`config.mk`:
```
export PLATFORM = asap7
export DESIGN_NAME = mux_rr_arb
export DESIGN_NICKNAME = d
export VERILOG_FILES = /design/src/rtl/mux_pkg.sv /design/src/rtl/rr_grant.sv /design/src/rtl/mux_rr_arb.sv
export SDC_FILE = /design/constraint.sdc
export NUM_CORES = 1
export LEC_CHECK = 0
export ABC_AREA = 0
export BUFFER_PORTS_ARGS = -buffer_cell BUFx2_ASAP7_75t_R
export CORE_MARGIN = 2
export CORE_UTILIZATION = 43
export CORNER = BC
export CTS_BUF_LIST = BUFx16f_ASAP7_75t_R
export DETAILED_ROUTE_END_ITERATION = 10
export PLACE_DENSITY = 0.79
export SLEW_MARGIN = 10
export SYNTH_ARGS = -nofsm -noshare
export SYNTH_HDL_FRONTEND = slang
export SYNTH_SLANG_ARGS = --single-unit
export TNS_END_PERCENT = 5
```
`constraint.sdc`:
```
# times in ps, capacitances in fF
create_clock -name Clock -period 190 [get_ports Clock]
set_clock_uncertainty 15 [all_clocks]
set_input_delay 19 -clock Clock [delete_from_list [all_inputs] [get_ports Clock]]
set_output_delay 19 -clock Clock [all_outputs]
set_load 0.5 [all_outputs]
```
`src/rtl/mux_pkg.sv`:
```
// Shared definitions for the N:1 registered arbitrating multiplexer.
// Holds the selection-mode encodings and a constant-foldable ceil(log2) helper.
package mux_pkg;

   localparam logic MODE_FIXED = 1'b0;
   localparam logic MODE_RR    = 1'b1;

   // Used only at elaboration time to size channel-index ports.
   function automatic int clog2(input int n);
      int r;
      r = 0;
      for (int i = 0; i < 31; i++) begin
         if ((1 << i) < n) begin
            r = i + 1;
         end
      end
      return r;
   endfunction

endpackage

```
`src/rtl/rr_grant.sv`:
```
// Combinational rotating-priority encoder built on a double-width masked request vector.
// In fixed mode the rotation base is forced to 0, so the same scan gives ch0-highest priority.
module rr_grant
   import mux_pkg::*;
#(
   parameter int NUM_CH = 4,
   parameter int SEL_W  = clog2(NUM_CH)
) (
   input  logic [NUM_CH-1:0] req,
   input  logic [SEL_W-1:0]  ptr,
   input  logic              mode,
   output logic [NUM_CH-1:0] gnt_onehot,
   output logic [SEL_W-1:0]  gnt_idx,
   output logic              gnt_any
);

   logic [SEL_W-1:0]    base;
   logic [2*NUM_CH-1:0] req_dbl;
   logic [2*NUM_CH-1:0] mask_dbl;
   logic [2*NUM_CH-1:0] masked;

   assign base    = (mode == MODE_RR) ? ptr : '0;
   assign req_dbl = {req, req};

   // Lower copy keeps only positions at or above the base; the upper copy
   // supplies the wrapped-around requests, so the lowest set bit is the winner.
   always_comb begin
      mask_dbl = '0;
      for (int i = 0; i < 2*NUM_CH; i++) begin
         mask_dbl[i] = (i >= int'(base));
      end
   end

   assign masked = req_dbl & mask_dbl;

   always_comb begin
      gnt_any    = 1'b0;
      gnt_idx    = '0;
      gnt_onehot = '0;
      for (int i = 2*NUM_CH-1; i >= 0; i--) begin
         if (masked[i]) begin
            gnt_any = 1'b1;
            gnt_idx = SEL_W'(i % NUM_CH);
         end
      end
      if (gnt_any) begin
         gnt_onehot = NUM_CH'(1) << gnt_idx;
      end
   end

endmodule

```
`src/rtl/mux_rr_arb.sv`:
```
// N-channel registered multiplexer with valid/ready handshake and built-in
// fixed-priority or round-robin arbitration; one-cycle latency, full throughput.
module mux_rr_arb
   import mux_pkg::*;
#(
   parameter int WIDTH  = 24,
   parameter int NUM_CH = 4,
   parameter int SEL_W  = clog2(NUM_CH)
) (
   input  logic                    Clock,
   input  logic                    ResetN,
   input  logic                    Mode,
   input  logic [NUM_CH-1:0]       InValid,
   input  logic [NUM_CH*WIDTH-1:0] InData,
   output logic [NUM_CH-1:0]       InReady,
   output logic                    OutValid,
   output logic [WIDTH-1:0]        OutData,
   output logic [SEL_W-1:0]        OutSel,
   input  logic                    OutReady
);

   logic [NUM_CH-1:0] gnt_onehot;
   logic [SEL_W-1:0]  gnt_idx;
   logic              gnt_any;
   logic              load;
   logic [WIDTH-1:0]  sel_data;

   logic              vld_p1;
   logic [WIDTH-1:0]  data_p1;
   logic [SEL_W-1:0]  sel_p1;
   logic [SEL_W-1:0]  ptr_p1;

   rr_grant #(
      .NUM_CH (NUM_CH),
      .SEL_W  (SEL_W)
   ) u_rr_grant (
      .req        (InValid),
      .ptr        (ptr_p1),
      .mode       (Mode),
      .gnt_onehot (gnt_onehot),
      .gnt_idx    (gnt_idx),
      .gnt_any    (gnt_any)
   );

   // The slot can take a new word when it is empty or being drained this edge.
   assign load     = !vld_p1 || OutReady;
   assign sel_data = InData[int'(gnt_idx)*WIDTH +: WIDTH];

   // Gating with ResetN keeps every producer idle while reset is held.
   assign InReady  = gnt_onehot & {NUM_CH{load & ResetN}};

   // ---- stage p0 -> p1: output register and round-robin pointer ----
   always_ff @(posedge Clock or negedge ResetN) begin
      if (!ResetN) begin
         vld_p1  <= 1'b0;
         data_p1 <= '0;
         sel_p1  <= '0;
         ptr_p1  <= '0;
      end else if (load) begin
         if (gnt_any) begin
            vld_p1  <= 1'b1;
            data_p1 <= sel_data;
            sel_p1  <= gnt_idx;
            if (Mode == MODE_RR) begin
               ptr_p1 <= (gnt_idx == SEL_W'(NUM_CH-1)) ? '0 : gnt_idx + 1'b1;
            end
         end else begin
            vld_p1 <= 1'b0;
         end
      end
   end

   assign OutValid = vld_p1;
   assign OutData  = data_p1;
   assign OutSel   = sel_p1;

endmodule
```
==> results of run 1 <==
-- power groups by stage --
stage | Clock, mW | Combinational [mW] | Sequential (mW)
5_1_grt | 0.366 | 0.472 | 0.291
3_3_place_gp | 0 | 0.432 | 0.292
4_1_cts | 0.358 | 0.453 | 0.289
3_5_place_dp | 0 | 0.436 | 0.293
6_report | 0.356 | 0.451 | 0.289
2_1_floorplan | 0 | 0.289 | 0.291
-- area by class of cell --
class                   instances  area, um^2  share of cell area [%]
clock buffers                   5        1.60                    3.31
clock inverters                 3       0.175                   0.361
inverters                      33        1.44                    2.97
multi-input cells             161        18.2                    37.4
flip-flops and latches         29        11.0                    22.7
well taps                      62        1.81                    3.73
tie cells                      29        1.27                    2.61
repair buffers                164        13.1                    27.0
-- sequential cells by signal (all words and copies together), names as in the netlist --
| signal | cells |
|---|---|
| OutData | 24 |
| OutValid | 1 |
| ptr_p1 | 2 |
| OutSel | 2 |
-- worst register-to-register path, stage by stage (launching register included) --
cell and delay, ps:
DFFASRHQNx1 52, NOR2x1 17, AND4x1 28, OA31x2 24, BUFx3 16, BUFx6f 15, AO33x2 25, AO21x2 12
-- cells by family after synthesis --
kind of cell | count (synthesis) | synth area share (%)
AOI/OAI and AO/OA | 116 | 43.5
other | 1 | 0.135
buffers and inverters | 53 | 9.91
and+or+nand+nor | 45 | 12.5
DFF | 29 | 34.0
-- timing repair --
item,4_1_cts,5_1_grt
hold endpoints to repair,5,0
endpoints found under the setup margin,31,31
pin swaps,7,2
setup buffers,3,0
gates resized for setup,10,0
hold buffers,3,0
-- through the flow --
| step | hold WS [ps] | area [um^2] | setup WS [ps] | util, % | std cells |
|---|---|---|---|---|---|
| after floorplan | -12.9 | 33.7 | -14.6 | - | 272 |
| after global placement | 9.89 | 46.0 | -13.2 | 64.0 | 472 |
| after detailed placement | 9.67 | 46.0 | -16.1 | 64.0 | 472 |
| after CTS | 0.0144 | 48.5 | -43.7 | 67.5 | 486 |
| after global routing | 0.252 | 48.5 | -50.7 | 67.5 | 486 |
| final | -0.572 | 48.5 | -44.5 | 67.5 | 486 |
-- cell usage in the layout (no fill, tap or decap) --
cell / count
AO221x1: 24
DFFASRHQNx1: 29
AO31x2: 1
AND4x1: 5
BUFx2: 135
BUFx16f: 5
BUFx6f: 12
OR2x2: 2
OA31x2: 1
NAND2x1: 3
AO33x2: 24
AND2x2: 25
TIEHIx1: 29
OA21x2: 1
AOI21x1: 4
BUFx3: 17
AO21x1: 21
INVx1: 33
OR4x1: 2
AND3x1: 4
INVx2: 3
NOR2x1: 3
AO21x2: 36
OAI21x1: 3
OR3x1: 1
AO211x2: 1
-- path summary, 6_finish.rpt --
kind / startpoint / to / slack (ps)
max: ptr_p1[0] / InReady[1] / -45
min: ResetN / ptr_p1[1] / -0.6
max reg2reg: ptr_p1[0] / OutData[1] / -29
min reg2reg: OutSel[1] / OutSel[1] / 24
max in group asynchronous: ResetN / OutData[12] / 133
min in group Clock: InData[64] / OutData[16] / 0.9
-- per-layer routing --
layer | vias up | share of wire (%)
M1 | 1264 | -
M2 | 1734 | 33
M3 | 369 | 42
M4 | 82 | 15
M5 | 0 | 9.5
M6 | 0 | 0
M7 | - | 0
==> flow_summary_export.csv, run 1 <==
group,metric,value,unit
status,status,"finished with violations",
status,violations,"hold timing, setup timing",
setup_path,arrival,201,ps
setup_path,path_depth,6,
synthesis,async_reset_ff_share,100,%
setup_path,cp_slowest_cell,"DFFASRHQNx1",
synthesis,yosys_register_bits,29,
synthesis,synthCells,244,
sta,worst_slew_pin_slew,56.1,ps
sta,setup_ws,-44.5,ps
detailed_routing,drc_errors,0,
global_route,grt_util_m2,16.4,%
global_route,grt_pass1_vias,3239,
synthesis,synth_common_cells,"AO21x2, INVx1, DFFASRHQNx1",
synthesis,yosysWarningCount,1,
placed_design,hpwlAfterDp,912,um
global_route,overflow,0,
sta,hold_viol,4,
pwr,ir_worst_vdd,8.36,mV
detailed_routing,vias,3449,
sta,relSlewSlack,82.5,%
global_route,m4_usage,4.56,%
setup_path,cp_max_fo,4,
floorplanning,fp.dieArea,161,um^2
setup_path,worst-path-buf-inv,2,
pwr,power_density,22600,nW/um^2
pwr,leakagePower,25.8,nW
pwr,switching_share,29.2,%
sta,fin_crit,235,ps
synthesis,synth_top_cell_area_share,34.0,%
sta,rsz0062_at_grt,"yes",
detailed_routing,drt-m2-wl,379,um
setup_path,path_delay_family,"simple AND/OR/NAND/NOR gates",
sta,setup_viol,29,
clock_network,clk_pin_slew,8,ps
clock_network,clock_latency,31,ps
synthesis,syn_area_per_cell,0.133,um^2
detailed_routing,drt_iter0_drc,173,
floorplanning,ioPinCount,135,
detailed_routing,wl_m3,475,um
synthesis,yosysUniqueCellTypes,25,
clock_network,cts_tree,"done",
setup_path,worstSetupPathType,"flip-flop to output port",
sta,whs,-0.572,ps
detailed_routing,ant_nets,0,
pwr,comb_power_share,41.2,%
sta,layout_worst_path_cycle_share,123,%
floorplanning,core,71.9,um^2
worst_hold_path,hold_path_class,"primary input to async pin",
synthesis,ys_seq_area_share,34.0,%
finish,num-fill-cells,448,
synthesis,yosys_most_used_dff,"DFFASRHQNx1",
sta,max_freq,4260,MHz
finish,drive_gt1_share,62.0,%
clock_network,cts_made_buffers,5,
detailed_routing,viasPerCell,7.10,
global_route,grt-busiest-layer,"M2",
synthesis,netlist_top_cells_area,"DFFASRHQNx1, AO221x1, AO33x2",
setup_path,critPathRequiredTime,156,ps
setup_path,rr_worst_depth,7,
pwr,internal_power,0.776,mW
setup_path,max_stage_delay,52,ps
pwr,seqPwrFrac,26.4,%
finish,diodes,0,
sta,tns,-816,ps
detailed_routing,route.m4.wl,168,um
setup_path,cp-start-kind,"flip-flop",
pwr,netSwitchingPower,0.320,mW
clock_network,htree_levels,2,
finish,nNetsFinal,527,
global_route,grt_max_degree,26,
setup_path,cp_common_cell,"AND4x1",
finish,area_growth,49.9,%
global_route,grt_usage,8.14,%
pwr,p_clk_share,32.5,%
synthesis,synth_area_leader_cell,"DFFASRHQNx1",
setup_path,path_cells,"NOR2x1 -> AND4x1 -> OA31x2 -> BUFx6f -> AND4x1 -> BUFx3",
clock_network,clkSinkCount,29,
placed_design,gp_congestion,0.548,
global_route,m3_usage,14.4,%
clock_network,cts_buffer_depth,2,
synthesis,synth.most_common_cell,"AO21x2",
floorplanning,die_x,12.7,um
flow_run,maxCapViolCount,0,
synthesis,synth_area,32.4,um^2
placed_design,io_buffers,134,
floorplanning,initial_core_util,45.0,%
detailed_routing,routed_wl,1.13,mm
detailed_routing,routedWlPerCell,2.33,um
pwr,p_total,1.10,mW
global_route,grt_pass1_wl,1.68,mm
clock_network,cts_root_buf,"BUFx16f",
detailed_routing,firstDrtPassIters,4,
setup_path,end_kind,"output port",
floorplanning,die_y,12.7,um
sta,finalMaxSlewViolations,0,
floorplanning,num_rows,31,
Note: power is estimated with default switching activity, not from simulation.
==> run 2, diff against run 1 <==
--- a/config.mk
+++ b/config.mk
@@ -8,11 +8,11 @@
 export ABC_AREA = 0
 export BUFFER_PORTS_ARGS = -buffer_cell BUFx2_ASAP7_75t_R
 export CORE_MARGIN = 2
-export CORE_UTILIZATION = 43
+export CORE_UTILIZATION = 48
 export CORNER = BC
 export CTS_BUF_LIST = BUFx16f_ASAP7_75t_R
 export DETAILED_ROUTE_END_ITERATION = 10
-export PLACE_DENSITY = 0.79
+export PLACE_DENSITY = 0.84
 export SLEW_MARGIN = 10
 export SYNTH_ARGS = -nofsm -noshare
 export SYNTH_HDL_FRONTEND = slang
==> constraint.sdc (replaced) <==
# times in ps, capacitances in fF
create_clock -name Clock -period 275 [get_ports Clock]
set_clock_uncertainty 15 [all_clocks]
set_input_delay 27.5 -clock Clock [delete_from_list [all_inputs] [get_ports Clock]]
set_output_delay 27.5 -clock Clock [all_outputs]
set_load 0.5 [all_outputs]
==> run 2 against run 1 <==
  * First-iteration DRC count grew 11%
  * Count of clock-buffer cells in the layout is the same
  * Sequential share of layout area grew 1.2 points
  * Sequential power shrank 31%
  * The run now ends clean
  * Setup slack gained 61 ps
  * Combinational power shrank 37%
  * Clock power shrank 33%
  * Register-to-register slack gained 80 ps
  * Wire length shrank 5.5%
  * Core utilization grew 4.7 points
  * Via count shrank 3.9%
==> flow_summary_export.csv, run 2 (synthesis gave the netlist of run 1 again) <==
group,metric,value,unit
placed_design,gp_congestion,0.547,
sta,tns,0,ps
global_route,grt_pass1_wl,1.62,mm
detailed_routing,firstDrtPassIters,4,
floorplanning,die_y,12.2,um
floorplanning,ioPinCount,135,
finish,diodes,0,
clock_network,cts_root_buf,"BUFx16f",
sta,fin_crit,259,ps
finish,largest_reg_flops,24,
detailed_routing,viasPerCell,7.15,
finish,final_common_cell,"BUFx2",
global_route,grt_max_degree,30,
finish,seqCellArea,11.0,um^2
finish,layout_common_cells,"BUFx2, INVx1, AO21x2, DFFASRHQNx1, TIEHIx1",
sta,worst_slew_pin_slew,72.2,ps
placed_design,hpwlAfterDp,856,um
pwr,ir_worst_vdd,5.96,mV
floorplanning,die_x,12.2,um
detailed_routing,routedWlPerCell,2.31,um
clock_network,cts_buffer_depth,2,
setup_path,end_kind,"output port",
detailed_routing,vias,3316,
clock_network,clock_latency,31,ps
setup_path,max_stage_delay,54,ps
setup_path,arrival,216,ps
placed_design,dpl_cell_area,44.2,um^2
finish,num-fill-cells,376,
clock_network,cts_tree,"done",
finish,multi_input_area,18.1,um^2
finish,drive_gt1_share,59.6,%
setup_path,rr_worst_depth,5,
setup_path,cp-start-kind,"flip-flop",
sta,layout_worst_path_cycle_share,94.0,%
floorplanning,initial_core_util,50.7,%
setup_path,cp_max_fo,26,
sta,setup_viol,0,
status,status,"complete, no violations",
sta,rsz0062_at_grt,"no",
sta,max_freq,3870,MHz
clock_network,cts_made_buffers,5,
floorplanning,fp.dieArea,149,um^2
detailed_routing,routed_wl,1.07,mm
floorplanning,core,63.8,um^2
global_route,grt_pass1_vias,3156,
pwr,power_density,15700,nW/um^2
clock_network,clk_pin_slew,8,ps
setup_path,cp_common_cell,"AND4x1",
sta,relSlewSlack,77.4,%
global_route,grt_usage,8.43,%
clock_network,htree_levels,2,
setup_path,worstSetupPathType,"flip-flop to output port",
setup_path,critPathRequiredTime,233,ps
detailed_routing,ant_nets,0,
detailed_routing,drt_iter0_drc,192,
setup_path,path_cells,"NOR2x1 -> AND4x1 -> OA31x2 -> AND4x1 -> BUFx2",
worst_hold_path,worstHoldPathCells,3,
clock_network,clkSinkCount,29,
sta,finalMaxSlewViolations,0,
floorplanning,num_rows,29,
finish,nNetsFinal,510,
finish,area_growth,42.4,%
detailed_routing,drc_errors,0,
finish,design_area,46.1,um^2
global_route,overflow,0,
worst_hold_path,hold_path_class,"primary input to flip-flop",
pwr,leakagePower,23.6,nW
flow_run,maxCapViolCount,0,
finish,utilization,72.2,%
setup_path,cp_slowest_cell,"DFFASRHQNx1",
placed_design,io_buffers,134,
sta,hold_viol,0,
==> run 2: layout make-up <==
type / count / area share [%]
clock buffer: 5 / 3.48
clock inverter: 2 / 0.221
inverter: 33 / 3.13
multi-input combinational: 161 / 39.3
sequential: 29 / 23.9
tap: 58 / 3.67
tie: 29 / 2.75
timing repair buffer: 147 / 23.6
==> run 2: critical path, delay by kind of cell, from the launching register on <==
family          cells  cell delay (ps)
simple gates        3               71
compound gates      1               44
buf+inv             1               14
flops               1               54
==> run 2: layer usage <==
metal  track usage [%]  up-vias  wire (um)
M1                   -     1229          -
M2                16.8     1673        327
M3                15.3      340        460
M4                5.02       74        185
M5                4.55        0         97
M6                   0        0          0
M7                   0        -          0
==> run 2: metrics by stage <==
stage | hold slack (ps) | total power, mW | worst slack [ps] | std cells
after floorplan | -4.40 | 0.398 | 63.6 | 272
final | 8.85 | 0.723 | 16.5 | 464
after detailed placement | 17.6 | 0.487 | 48.2 | 454
after global routing | 9.05 | 0.746 | 9.96 | 464
after CTS | 9.62 | 0.725 | 14.0 | 464
after global placement | 17.6 | 0.484 | 50.6 | 454
==> run 2: power breakdown <==
part	leakage, nW	internal, mW	switching, mW
logic	18.4	0.160	0.126
clock network	1.68	0.167	0.0702
registers	3.54	0.187	0.0128
total	23.6	0.514	0.209
==> run 2: final timing paths <==
| kind | startpoint | slack [ps] | to |
|---|---|---|---|
| min in group asynchronous | ResetN | 12 | OutData[11] |
| hold / removal | InData[63] | 9 | OutData[15] |
| hold reg to reg | OutSel[1] | 24 | OutSel[1] |
| setup / recovery | ptr_p1[0] | 16 | InReady[1] |
| setup reg to reg | ptr_p1[0] | 50 | OutData[18] |
| max in group asynchronous | ResetN | 209 | OutData[22] |
==> run 2: what timing repair did <==
action | in CTS | in global routing
setup buffers | 0 | 0
hold buffers | 3 | 0
hold endpoints to repair | 6 | 0
gates resized for setup | 0 | 0
